File: config.mk
export PLATFORM = asap7
export DESIGN_NAME = mem_arbiter
export DESIGN_NICKNAME = d
export VERILOG_FILES = /design/src/rtl/mem_arbiter_pkg.sv /design/src/rtl/mem_arbiter.sv
export SDC_FILE = /design/constraint.sdc
export NUM_CORES = 1
export LEC_CHECK = 0
export BUFFER_PORTS_ARGS = -buffer_cell BUFx4_ASAP7_75t_R
export CAP_MARGIN = 20
export CORE_MARGIN = 3
export CORE_UTILIZATION = 31
export CORNER = WC
export DETAILED_ROUTE_END_ITERATION = 8
export PLACE_DENSITY_LB_ADDON = 0.3
export SYNTH_ARGS = -nofsm -noshare
export SYNTH_HDL_FRONTEND = slang
export SYNTH_SLANG_ARGS = --single-unit
File: constraint.sdc
# times in ps, capacitances in fF
create_clock -name clk -period 590 [get_ports clk]
set_input_delay 118 -clock clk [delete_from_list [all_inputs] [get_ports clk]]
set_output_delay 118 -clock clk [all_outputs]
set_load 1 [all_outputs]
File: src/rtl/mem_arbiter_pkg.sv
// Shared types for the unified-memory arbiter.
//   arb_state_t : arbiter FSM states
//   arb_port_t  : requester identity (fetch / load-store)
//   LAT_CNT_WIDTH : width of the read-latency down-counter
package pkg_mem_arbiter;

  typedef enum logic [1:0] {
    ARB_IDLE = 2'd0,
    ARB_WAIT = 2'd1,
    ARB_RESP = 2'd2
  } arb_state_t;

  typedef enum logic {
    PORT_FETCH = 1'b0,
    PORT_DATA  = 1'b1
  } arb_port_t;

  localparam int unsigned LAT_CNT_WIDTH = 4;

endpackage

File: src/rtl/mem_arbiter.sv
// Two-port round-robin arbiter sharing one memory between instruction fetch
// and load/store. One transaction in flight at a time: accept in IDLE, count
// out MEM_LATENCY in WAIT, hand the read data to the owner in RESP.
// Ports:
//   clk, reset                     clock, async active-high reset
//   fetch_req_valid/addr/ready     fetch request handshake
//   fetch_resp_valid/rdata         fetch response (1-cycle pulse)
//   data_req_valid/we/be/addr/wdata/ready  load/store request handshake
//   data_resp_valid/rdata          load data / store completion (1-cycle pulse)
//   mem_en/we/be/addr/wdata        memory request strobe (accept cycle only)
//   mem_rdata                      memory read data, valid MEM_LATENCY after mem_en
// MEM_LATENCY legal range is 1..15 (fits the 4-bit latency counter).
module mem_arbiter
  import pkg_mem_arbiter::*;
#(
  parameter int unsigned ADDR_WIDTH  = 32,
  parameter int unsigned DATA_WIDTH  = 32,
  parameter int unsigned MEM_LATENCY = 1
) (
  input  logic                    clk,
  input  logic                    reset,

  input  logic                    fetch_req_valid,
  input  logic [ADDR_WIDTH-1:0]   fetch_addr,
  output logic                    fetch_req_ready,
  output logic                    fetch_resp_valid,
  output logic [DATA_WIDTH-1:0]   fetch_rdata,

  input  logic                    data_req_valid,
  input  logic                    data_we,
  input  logic [DATA_WIDTH/8-1:0] data_be,
  input  logic [ADDR_WIDTH-1:0]   data_addr,
  input  logic [DATA_WIDTH-1:0]   data_wdata,
  output logic                    data_req_ready,
  output logic                    data_resp_valid,
  output logic [DATA_WIDTH-1:0]   data_rdata,

  output logic                    mem_en,
  output logic                    mem_we,
  output logic [DATA_WIDTH/8-1:0] mem_be,
  output logic [ADDR_WIDTH-1:0]   mem_addr,
  output logic [DATA_WIDTH-1:0]   mem_wdata,
  input  logic [DATA_WIDTH-1:0]   mem_rdata
);

  localparam logic [LAT_CNT_WIDTH-1:0] LAT_INIT = LAT_CNT_WIDTH'(MEM_LATENCY - 1);
  localparam logic [LAT_CNT_WIDTH-1:0] LAT_ONE  = LAT_CNT_WIDTH'(1);

  arb_state_t               state;
  arb_state_t               state_nxt;
  arb_port_t                owner;
  arb_port_t                last_grant;
  arb_port_t                winner;
  logic [LAT_CNT_WIDTH-1:0] lat_cnt;
  logic                     any_req;
  logic                     accept;

  // Round-robin pick: on a tie the port that did not win last time goes first.
  always_comb begin
    any_req = fetch_req_valid | data_req_valid;
    winner  = PORT_FETCH;
    if (data_req_valid && (!fetch_req_valid || last_grant == PORT_FETCH)) begin
      winner = PORT_DATA;
    end
  end

  // No grant is visible while reset is held, so nothing reaches memory.
  assign accept = (state == ARB_IDLE) && any_req && !reset;

  // State register.
  always_ff @(posedge clk or posedge reset) begin
    if (reset) begin
      state <= ARB_IDLE;
    end else begin
      state <= state_nxt;
    end
  end

  // Transaction bookkeeping: owner, round-robin history, latency counter.
  always_ff @(posedge clk or posedge reset) begin
    if (reset) begin
      owner      <= PORT_FETCH;
      last_grant <= PORT_DATA;
      lat_cnt    <= '0;
    end else if (accept) begin
      owner      <= winner;
      last_grant <= winner;
      lat_cnt    <= LAT_INIT;
    end else if (state == ARB_WAIT && lat_cnt != '0) begin
      lat_cnt <= lat_cnt - LAT_ONE;
    end
  end

  // Next-state logic.
  always_comb begin
    state_nxt = state;
    case (state)
      ARB_IDLE: if (any_req) state_nxt = ARB_WAIT;
      ARB_WAIT: if (lat_cnt == '0) state_nxt = ARB_RESP;
      ARB_RESP: state_nxt = ARB_IDLE;
      default:  state_nxt = ARB_IDLE;
    endcase
  end

  // Output logic: grant and memory strobe in IDLE, response routing in RESP.
  always_comb begin
    fetch_req_ready  = 1'b0;
    fetch_resp_valid = 1'b0;
    fetch_rdata      = '0;
    data_req_ready   = 1'b0;
    data_resp_valid  = 1'b0;
    data_rdata       = '0;
    mem_en           = 1'b0;
    mem_we           = 1'b0;
    mem_be           = '0;
    mem_addr         = '0;
    mem_wdata        = '0;
    case (state)
      ARB_IDLE: begin
        if (accept) begin
          mem_en = 1'b1;
          if (winner == PORT_FETCH) begin
            fetch_req_ready = 1'b1;
            mem_be          = '1;
            mem_addr        = fetch_addr;
          end else begin
            data_req_ready = 1'b1;
            mem_we         = data_we;
            mem_be         = data_be;
            mem_addr       = data_addr;
            mem_wdata      = data_wdata;
          end
        end
      end
      ARB_RESP: begin
        if (owner == PORT_FETCH) begin
          fetch_resp_valid = 1'b1;
          fetch_rdata      = mem_rdata;
        end else begin
          data_resp_valid = 1'b1;
          data_rdata      = mem_rdata;
        end
      end
      default: ;
    endcase
  end

endmodule

=== Word level (Yosys, flattened, before mapping) ===
Cells that the tools add are included.

* Register bits: 8
* Input port bits: 137
* Output and inout bits: 138
* Logic and storage cells: 57

* Add/sub/neg operators: 1
* Equality and inequality tests: 4
* Multiplexer cells: 34
* Bitwise logic cells: 2
* Reduce and logical (&&, ||, !) cells: 12

{| class="wikitable"
|+ Operators with widths
! kind !! number
|-
| two-way mux 32 bit || 10
|-
| two-way mux 4 bit || 5
|-
| two-way mux 1 bit || 16
|-
| logical AND 1 bit || 4
|-
| zero test 4 bit || 1
|-
| two-way mux 2 bit || 2
|-
| case mux 2 bit (2 select lines) || 1
|-
| nonzero test 4 bit || 1
|-
| subtractor 4 x 1 -> 4 bit (second input constant) || 1
|-
| equality test 2 x 1 -> 1 bit (second input constant) || 1
|-
| equality test 2 bit (second input constant) || 1
|-
| zero test 1 bit || 2
|-
| zero test 2 bit || 1
|-
| inequality test 2 x 1 -> 1 bit (second input constant) || 1
|-
| inequality test 2 bit (second input constant) || 1
|-
| AND reduction 2 bit || 1
|-
| nonzero test 2 bit || 1
|-
| logical OR 1 bit || 1
|-
| inverter 1 bit || 1
|-
| OR 1 bit || 1
|}

=== Logic depth before layout (Yosys ltp) ===
Gate-level depths: netlist (run 1).

* Depth in word-level cells: 7
* Mapped depth: 6
* Mapped depth without buffers: 6

=== Worst setup path before layout (run 1) ===
OpenSTA, ideal clock, no wires.

* Path kind: register -> output
* From: register state[0]
* To: output mem_addr[25]
* Data arrival time: 354.5 ps
* Data required time: 472.0 ps
* Path slack: 117.5 ps
* Cell stages (with the launch flop): 7
* Path buffers: 2
* Path through: DFFASRHQNx1 -> AND2x4 -> AND2x4 -> OA211x2 -> BUFx6f -> BUFx6f -> AO22x2

* Longest elaborated chain between the ends: 5

{| class="wikitable"
|+ Ends and longest elaborated chain
! item !! line !! source
|-
| from (decl) || mem_arbiter.sv:49 || <nowiki>arb_state_t state;</nowiki>
|-
| from (signal assigned) || mem_arbiter.sv:75 || <nowiki>state <= state_nxt;</nowiki>
|-
| zero test 2 bit (*) || mem_arbiter.sv:68, mem_arbiter.sv:118 ||
|-
| logical AND 1 bit (2 in series) || mem_arbiter.sv:68 || <nowiki>assign accept = (state == ARB_IDLE) && any_req && !reset;</nowiki>
|-
| two-way mux 32 bit || mem_arbiter.sv:120 || <nowiki>if (accept) begin</nowiki>
|-
| two-way mux 32 bit (*) || mem_arbiter.sv:118 || <nowiki>case (state)</nowiki>
|-
| to (decl) || mem_arbiter.sv:41 || <nowiki>output logic [ADDR_WIDTH-1:0] mem_addr,</nowiki>
|}

Every way passes the cells marked *; elsewhere a longest branch is shown, timed or not.

=== Worst setup path in the final report (run 1) ===
* From: register state[1]
* To: output mem_addr[29]

Same word-level chain as after synthesis.

==> flow_summary_export.csv, run 1 <==
group,metric,value,unit
synthesis,ys_ff_latch,8,
synthesis,ys_top_cells_by_count,"99 x AND2x2, 25 x AO22x1, 10 x BUFx2",
die,start_util,32.9,%
grt,grtUsageTotal,10.2,%
timing,drv_slew,0,
finish,syn2layout_area_growth,140,%
run_status,status,"complete, no violations",
power_and_ir_drop,p_leak,1090,nW
detailed_routing,wl_per_cell,3.42,µm
clock_tree,clk_path_buf_depth,2,
detailed_routing,ant_nets,0,
flow_run,drv_cap,0,
die,pin_count,275,
detailed_routing,firstDrtPassIters,2,
timing,worst_pin_slew,107,ps
critical_path,slowest_stage,"DFFASRHQNx1",
die,die_x,14.3,µm
die,die_height,14.3,µm
hold_path,min-delay-path-class,"reg -> reg",
clock_tree,clk_pin_slew,22,ps
critical_path,critical-path-top-delay-family,"compound AO/OA/AOI/OAI gates",
timing,rsz0062_at_grt,"false",
grt,grt_pass1_wl,2420,µm
finish,diodes,0,
synthesis,post_synth.cell_area_avg,0.109,µm²
synthesis,ys.flop_type,"DFFASRHQNx1",
place,place_congestion,0.593,
synthesis,synth_top_area_share,41.0,%
synthesis,syn_inst,194,
critical_path,arrival,457,ps
timing,min_period,575,ps
clock_tree,cts_sinks,8,
power_and_ir_drop,power_density,3470,nW/µm²
critical_path,cp.required,472,ps
synthesis,netlist-cell-type-count,24,
clock_tree,cts_max_level,1,
timing,max_freq,1740,MHz
synthesis,synth.area.top_cells,"AND2x2 41%, AO22x1 16%, DFFASRHQNx1 14%",
synthesis,synth_warnings,1,
finish,drive_above_1_share,85.2,%
clock_tree,cts_inserted_buffers,3,
detailed_routing,num_vias,3065,
detailed_routing,drc,0,
timing,final-hold-violation-count,0,
timing,setup_violations,0,
grt,grt-ovfl-total,0,
clock_tree,tritoncts,"done",
critical_path,crit_chain,"AND2x4 > AND2x4 > OA211x2 > BUFx6f > AO22x2 > BUFx4",
critical_path,cp_max_fo,31,
synthesis,ys_seq_area_share,14.4,%
synthesis,yosysTopAreaCell,"AND2x2",
clock_tree,cts-resized-gates,0,
critical_path,cp-end-kind,"output pin",
critical_path,cp_common_cell,"AND2x4",
synthesis,yosys.cell_count.top_type,"AND2x2",
detailed_routing,vias_per_cell,5.78,
critical_path,path_buf_inv,2,
clock_tree,clock_latency,55,ps
critical_path,criticalPathCategory,"reg -> out",
power_and_ir_drop,p_total,176,µW
power_and_ir_drop,ir_worst_vdd,1.08,mV
timing,post-route-period-util,97.4,%
place,dpl.hpwl,1720,µm
clock_tree,cts_root_buf,"BUFx2",
timing,fin_setup_tns,0,ps
detailed_routing,drt_iter0_markers,55,
die,rows,29,
synthesis,async_flop_share,100,%
finish,final_nets,611,
detailed_routing,routed_wl,1810,µm
grt,grt_pass1_vias,3073,
timing,clock_skew,2.88,ps
finish,nFillCells,359,
grt,grt_start_max_net_pins,34,
place,port-buffer-count,274,
synthesis,synth.cell_area,21.1,µm²
critical_path,reg2reg_slack,233,ps
critical_path,cp-start-kind,"register",
timing,relSlewSlack,66.7,%
critical_path,slowest_delay,106,ps
die,fp.coreArea,64.3,µm²
die,die_area,203,µm²
-- logic make-up after synthesis --
group / Yosys count / share of synthesized area, %
buffers and inverters: 24 / 9.04
DFF: 8 / 14.4
and+or+nand+nor: 116 / 49.7
AOI/OAI and AO/OA: 45 / 26.7
other: 1 / 0.207
-- cell usage in the layout (no fill, tap or decap) --
cell type / instances
OA21x2: 2
OA211x2: 1
AO22x1: 25
AND4x1: 1
NAND2x1: 3
AO22x2: 7
AO21x1: 6
BUFx2: 8
NAND3x1: 1
TIEHIx1: 8
AND2x4: 2
BUFx4: 274
OR2x2: 1
OAI22x1: 1
DFFASRHQNx1: 8
NOR3x1: 2
AND2x2: 99
AND3x1: 5
INVx1: 5
OAI21x1: 1
INVx2: 2
BUFx6f: 3
OR3x1: 2
AOI21x1: 2
BUFx3: 3
-- cell type report --
class	count	area, µm²	area share (%)
well taps	58	1.69	3.33
multi-input cells	161	16.1	31.8
clock buffers	3	0.219	0.431
inverters	7	0.335	0.660
flip-flops and latches	8	3.03	5.97
tie cells	8	0.350	0.689
repair buffers	285	29.0	57.1
-- metal layers --
metal	wire (µm)	global-route usage [%]	up-vias
M7	0	0	-
M6	0	0	0
M5	276	8.13	0
M4	487	15.3	148
M3	655	16.8	352
M2	392	11.7	1369
M1	-	-	1196
-- power breakdown --
| part | switching [mW] | internal, mW | leakage [nW] |
|---|---|---|---|
| sequential | 0.00388 | 0.0161 | 17.5 |
| clock | 0.00397 | 0.00403 | 2.83 |
| combinational | 0.0557 | 0.0917 | 1070 |
-- final timing paths --
path	cells past startpoint	startpoint	end
worst max-delay path	6	state[1]	mem_addr[29]
worst min-delay path	1	lat_cnt[1]	lat_cnt[1]
worst max register to register	6	state[1]	lat_cnt[2]
worst min register to register	1	lat_cnt[1]	lat_cnt[1]
max in group asynchronous	3	reset	last_grant
min in group asynchronous	3	reset	lat_cnt[3]
-- sequential cells by signal, summed over array words and instances (netlist names) --
register / cells
state: 2
lat_cnt: 4
last_grant: 1
owner: 1
-- through the flow --
stage               instance area [µm²]  instances  worst slack, ps  utilization (%)  hold WS (ps)
floorplan                          21.4        201              117                -          82.5
global placement                   50.4        525             67.8             78.5          85.0
detailed placement                 50.4        525             65.9             78.5          88.4
CTS                                50.7        528             10.8             78.8          88.1
global route                       50.8        530             1.83             79.0          91.9
finish                             50.8        530             15.5             79.0          86.2
-- timing repair --
action / 4_1_cts / 5_1_grt
setup buffers: 0 / 2
setup endpoints to repair: 0 / 7
hold buffers: 0 / 0
No activity file was read; power rests on OpenSTA's default activity.
==> run 2, diff against run 1 <==
Settings changed: CELL_PAD_IN_SITES_DETAIL_PLACEMENT from default to 1, CELL_PAD_IN_SITES_GLOBAL_PLACEMENT from default to 2, CORE_UTILIZATION 31 to 13.
==> run 2 against run 1 <==
Effect of this change:
- maximum frequency grew 0.75%
- power increased by 0.68%
- final area up 1.8%
- worst setup slack improved by 4.3 ps
- combinational power is essentially flat
- global-route usage is 4.3 points lower
- sequential power about the same
- final cell count up 6.0%
- via count decreased by 0.23%
- sequential share of layout area decreased by 0.11 points
- critical path type unchanged
- highest routed layer unchanged
==> flow_summary_export.csv, run 2 (synthesis gave the netlist of run 1 again) <==
group,metric,value,unit
timing,setup_violations,0,
power_and_ir_drop,p_leak,1090,nW
clock_tree,clock_latency,66,ps
timing,fin_setup_tns,0,ps
clock_tree,clk_path_buf_depth,2,
clock_tree,cts_inserted_buffers,3,
place,dpl.hpwl,1680,µm
finish,syn2layout_area_growth,145,%
die,pin_count,275,
grt,grt_pass1_wl,2380,µm
timing,relSlewSlack,62.2,%
detailed_routing,num_vias,3058,
clock_tree,tritoncts,"done",
finish,fin_util,32.8,%
timing,drv_slew,0,
place,place_area,51.2,µm²
critical_path,criticalPathCategory,"reg -> out",
finish,regMostFlops,"lat_cnt",
clock_tree,cts_sinks,8,
timing,final-hold-violation-count,0,
detailed_routing,vias_per_cell,5.44,
finish,diodes,0,
critical_path,path_buf_inv,2,
finish,final_area,51.7,µm²
power_and_ir_drop,ir_worst_vdd,0.882,mV
critical_path,cp.required,472,ps
die,die_area,351,µm²
clock_tree,cts_root_buf,"BUFx4",
detailed_routing,firstDrtPassIters,4,
critical_path,arrival,452,ps
finish,reg_top3,"lat_cnt (4), state (2)",
critical_path,reg2reg_slack,238,ps
grt,grt_start_max_net_pins,67,
timing,worst_pin_slew,121,ps
die,die_height,18.7,µm
detailed_routing,drt_iter0_markers,34,
critical_path,crit_chain,"AND2x4 > AND2x4 > OA211x2 > BUFx10 > AO22x2 > BUFx4",
power_and_ir_drop,power_density,3430,nW/µm²
critical_path,slowest_stage,"DFFASRHQNx1",
die,start_util,13.4,%
hold_path,min-delay-path-class,"reg -> reg",
critical_path,cp_common_cell,"AND2x4",
grt,grt-ovfl-total,0,
timing,post-route-period-util,96.7,%
grt,grt_pass1_vias,3238,
critical_path,cp-end-kind,"output pin",
clock_tree,clk_pin_slew,19,ps
critical_path,cp-start-kind,"register",
grt,grtUsageTotal,5.90,%
finish,final_common_cell,"BUFx4",
critical_path,cp_max_fo,66,
detailed_routing,drc,0,
finish,largest_register_ffs,4,
finish,layout_common_cells,"277 x BUFx4, 99 x AND2x2, 25 x AO22x1",
timing,rsz0062_at_grt,"false",
critical_path,critical-path-top-delay-family,"compound AO/OA/AOI/OAI gates",
die,die_x,18.7,µm
flow_run,drv_cap,0,
timing,min_period,570,ps
timing,max_freq,1750,MHz
die,fp.coreArea,158,µm²
clock_tree,cts_max_level,1,
run_status,status,"complete, no violations",
finish,nFillCells,959,
detailed_routing,wl_per_cell,3.22,µm
place,port-buffer-count,274,
detailed_routing,routed_wl,1810,µm
finish,drive_above_1_share,85.1,%
timing,clock_skew,2.09,ps
detailed_routing,ant_nets,0,
critical_path,slowest_delay,98,ps
finish,final_nets,609,
place,place_congestion,0.554,
die,rows,46,
## run 2: changes by cell type in the layout (fill, tap and decap cells not counted), sizes merged
cell	before	now
BUF	288	286
## run 2: power by group
group | internal, mW | total, mW | leakage (nW) | switching, mW
sequential | 0.0161 | 0.0197 | 17.5 | 0.00359
clock | 0.00710 | 0.0112 | 4.95 | 0.00405
combinational | 0.0914 | 0.147 | 1060 | 0.0542
total | 0.115 | 0.178 | 1090 | 0.0619
## run 2: cell type report
cell class / instances / area [µm²] / share of cell area [%]
repair buffers: 283 / 28.9 / 55.8
multi-input cells: 161 / 16.1 / 31.2
flip-flops and latches: 8 / 3.03 / 5.86
well taps: 92 / 2.68 / 5.19
tie cells: 8 / 0.350 / 0.677
inverters: 7 / 0.335 / 0.648
clock buffers: 3 / 0.306 / 0.592
## run 2: stage by stage
stage / instances / hold WS, ps / total power [mW] / setup WS [ps]
3_3_place_gp: 557 / 88.5 / 0.168 / 61.8
3_5_place_dp: 557 / 89.4 / 0.169 / 57.2
5_1_grt: 562 / 92.3 / 0.188 / 4.42
6_report: 562 / 88.5 / 0.178 / 19.7
4_1_cts: 562 / 90.0 / 0.182 / 14.7
2_1_floorplan: 201 / 82.5 / 0.0899 / 117
## run 2: worst register-to-register path, stage delays in order, from the launching register on
cell and delay [ps]:
DFFASRHQNx1 98, AND2x4 42, AND2x4 29, NAND2x1 37, INVx2 43, OA21x2 48, OAI22x1 22
## run 2: final timing paths
check | start | end | cells after the start
max | state[1] | mem_addr[29] | 6
min | lat_cnt[1] | lat_cnt[1] | 1
max reg2reg | state[1] | lat_cnt[2] | 6
min reg2reg | lat_cnt[1] | lat_cnt[1] | 1
max in group asynchronous | reset | last_grant | 3
min in group asynchronous | reset | lat_cnt[3] | 3
## run 2: repair_timing
item                                    4_1_cts  5_1_grt
resized for setup                             0        2
hold buffers                                  0        0
endpoints found under the setup margin        4        4
setup buffers                                 2        0
## run 2: metal layers
layer	wire, µm	global-route usage, %	share of wire, %
M2	469	8.58	26
M3	572	8.56	32
M4	416	6.67	23
M5	349	6.43	19
M6	0	0	0
M7	0	0	0
==> run 3, diff against run 2 <==
Settings changed: REMOVE_ABC_BUFFERS from default to 1.
==> run 3 against run 2 <==
Effect of this change:
- combinational power about the same
- sequential power about the same
- critical endpoint is now mem_addr[7]
- clock power hardly changed
- critical path type unchanged
- clock-buffer cell count is the same
- critical path depth unchanged
- highest routed layer unchanged
- first-iteration DRC count grew 53%
- final cell count grew 0.53%
==> flow_summary_export.csv, run 3 (synthesis gave the netlist of run 1 again) <==
group,metric,value,unit
clock_tree,cts-resized-gates,0,
power_and_ir_drop,p_total,178,µW
critical_path,cp_max_fo,24,
critical_path,cp_common_cell,"AND2x4",
clock_tree,clock_latency,66,ps
die,die_height,18.7,µm
timing,min_period,572,ps
grt,grtUsageTotal,6.32,%
clock_tree,clk_pin_slew,20,ps
detailed_routing,wl_m3,616,µm
detailed_routing,wl_per_cell,3.39,µm
detailed_routing,num_vias,3051,
finish,layout_common_cells,"277 x BUFx4, 99 x AND2x2, 25 x AO22x1",
timing,setup_ws,18.1,ps
power_and_ir_drop,power_density,3430,nW/µm²
finish,drive_above_1_share,85.2,%
power_and_ir_drop,p_leak,1090,nW
detailed_routing,drt_iter0_markers,52,
detailed_routing,firstDrtPassIters,2,
finish,diodes,0,
detailed_routing,m2_length,423,µm
power_and_ir_drop,ir_worst_vdd,0.635,mV
critical_path,cp-start-kind,"register",
clock_tree,cts_inserted_buffers,3,
place,place_congestion,0.564,
place,dpl.hpwl,1800,µm
timing,drv_slew,0,
clock_tree,clk_path_buf_depth,2,
die,die_area,351,µm²
timing,post-route-period-util,96.9,%
finish,final_common_cell,"BUFx4",
finish,final_area,51.9,µm²
finish,final_nets,612,
critical_path,cp.required,472,ps
die,start_util,13.4,%
die,die_x,18.7,µm
timing,final-hold-violation-count,0,
grt,grt-ovfl-total,0,
critical_path,arrival,454,ps
critical_path,criticalPathCategory,"reg -> out",
grt,grt_pass1_wl,2510,µm
critical_path,slowest_delay,99,ps
timing,whs,89.1,ps
clock_tree,cts_sinks,8,
timing,rsz0062_at_grt,"false",
detailed_routing,wl_m4,338,µm
detailed_routing,vias_per_cell,5.40,
timing,relSlewSlack,63.9,%
detailed_routing,drc,0,
place,port-buffer-count,274,
critical_path,slowest_stage,"DFFASRHQNx1",
die,fp.coreArea,158,µm²
place,dp_slack,54.7,ps
grt,grt_pass1_vias,3301,
clock_tree,cts_root_buf,"BUFx4",
finish,stdcell_count,565,
place,place_area,51.4,µm²
detailed_routing,ant_nets,0,
critical_path,crit_chain,"AND2x4 > AND2x4 > OA211x2 > BUFx6f > AO22x1 > BUFx4",
clock_tree,tritoncts,"done",
finish,largest_register_ffs,4,
place,dp.cells,559,
hold_path,min-delay-path-class,"reg -> reg",
finish,regMostFlops,"lat_cnt",
timing,clock_skew,2.41,ps
finish,reg_top3,"lat_cnt (4), state (2)",
finish,fin_util,32.9,%
timing,max_freq,1750,MHz
critical_path,cp-end-kind,"output pin",
timing,setup_violations,0,
finish,syn2layout_area_growth,146,%
timing,fin_setup_tns,0,ps
die,rows,46,
detailed_routing,top_layer,"M5",
die,pin_count,275,
flow_run,drv_cap,0,
clock_tree,cts_max_level,1,
run_status,status,"complete, no violations",
detailed_routing,routed_wl,1920,µm
timing,worst_pin_slew,115,ps
grt,grt_start_max_net_pins,34,
[run 3: cell count changes in the layout (fill, tap and decap cells not counted)]
cell	delta
BUFx2	+2
BUFx10	-1
BUFx6f	+1
BUFx3	+1
[run 3: worst max-delay path: cells and delay by family, from the launching register on]
kind                   cells  cell delay [ps]
DFF                        1               99
AOI/OAI and AO/OA          2              124
buffers and inverters      2               91
and+or+nand+nor            2               69
[run 3: worst paths after layout]
| check | startpoint | endpoint | slack [ps] | depth (start not counted) |
|---|---|---|---|---|
| max | state[0] | mem_addr[7] | 18 | 6 |
| min | lat_cnt[1] | lat_cnt[1] | 89 | 1 |
| max reg2reg | state[0] | lat_cnt[2] | 242 | 6 |
| min reg2reg | lat_cnt[1] | lat_cnt[1] | 89 | 1 |
| max in group asynchronous | reset | last_grant | 446 | 3 |
| min in group asynchronous | reset | state[0] | 101 | 3 |
[run 3: report_power, final]
group	switching, mW	internal [mW]
sequential	0.00377	0.0161
clock	0.00417	0.00711
combinational	0.0545	0.0913
total	0.0624	0.115
[run 3: per-layer routing]
layer,GRT usage (%),vias up
M1,-,1198
M3,9.14,292
M5,10.3,0
M7,0,-
M4,5.36,203
M6,0,0
M2,7.88,1358
[run 3: cell type report]
cell class / count / area, µm²
tie cells: 8 / 0.350
inverters: 7 / 0.335
repair buffers: 286 / 29.0
multi-input cells: 161 / 16.1
fillers: 972 / 106
flip-flops and latches: 8 / 3.03
clock buffers: 3 / 0.306
well taps: 92 / 2.68
[run 3: timing repair]
| action | 4_1_cts | 5_1_grt |
|---|---|---|
| pin swaps | 0 | 1 |
| cloned | 0 | 0 |
| hold buffers | 0 | 0 |
| endpoints found under the setup margin | 30 | 30 |
| setup buffers | 1 | 2 |
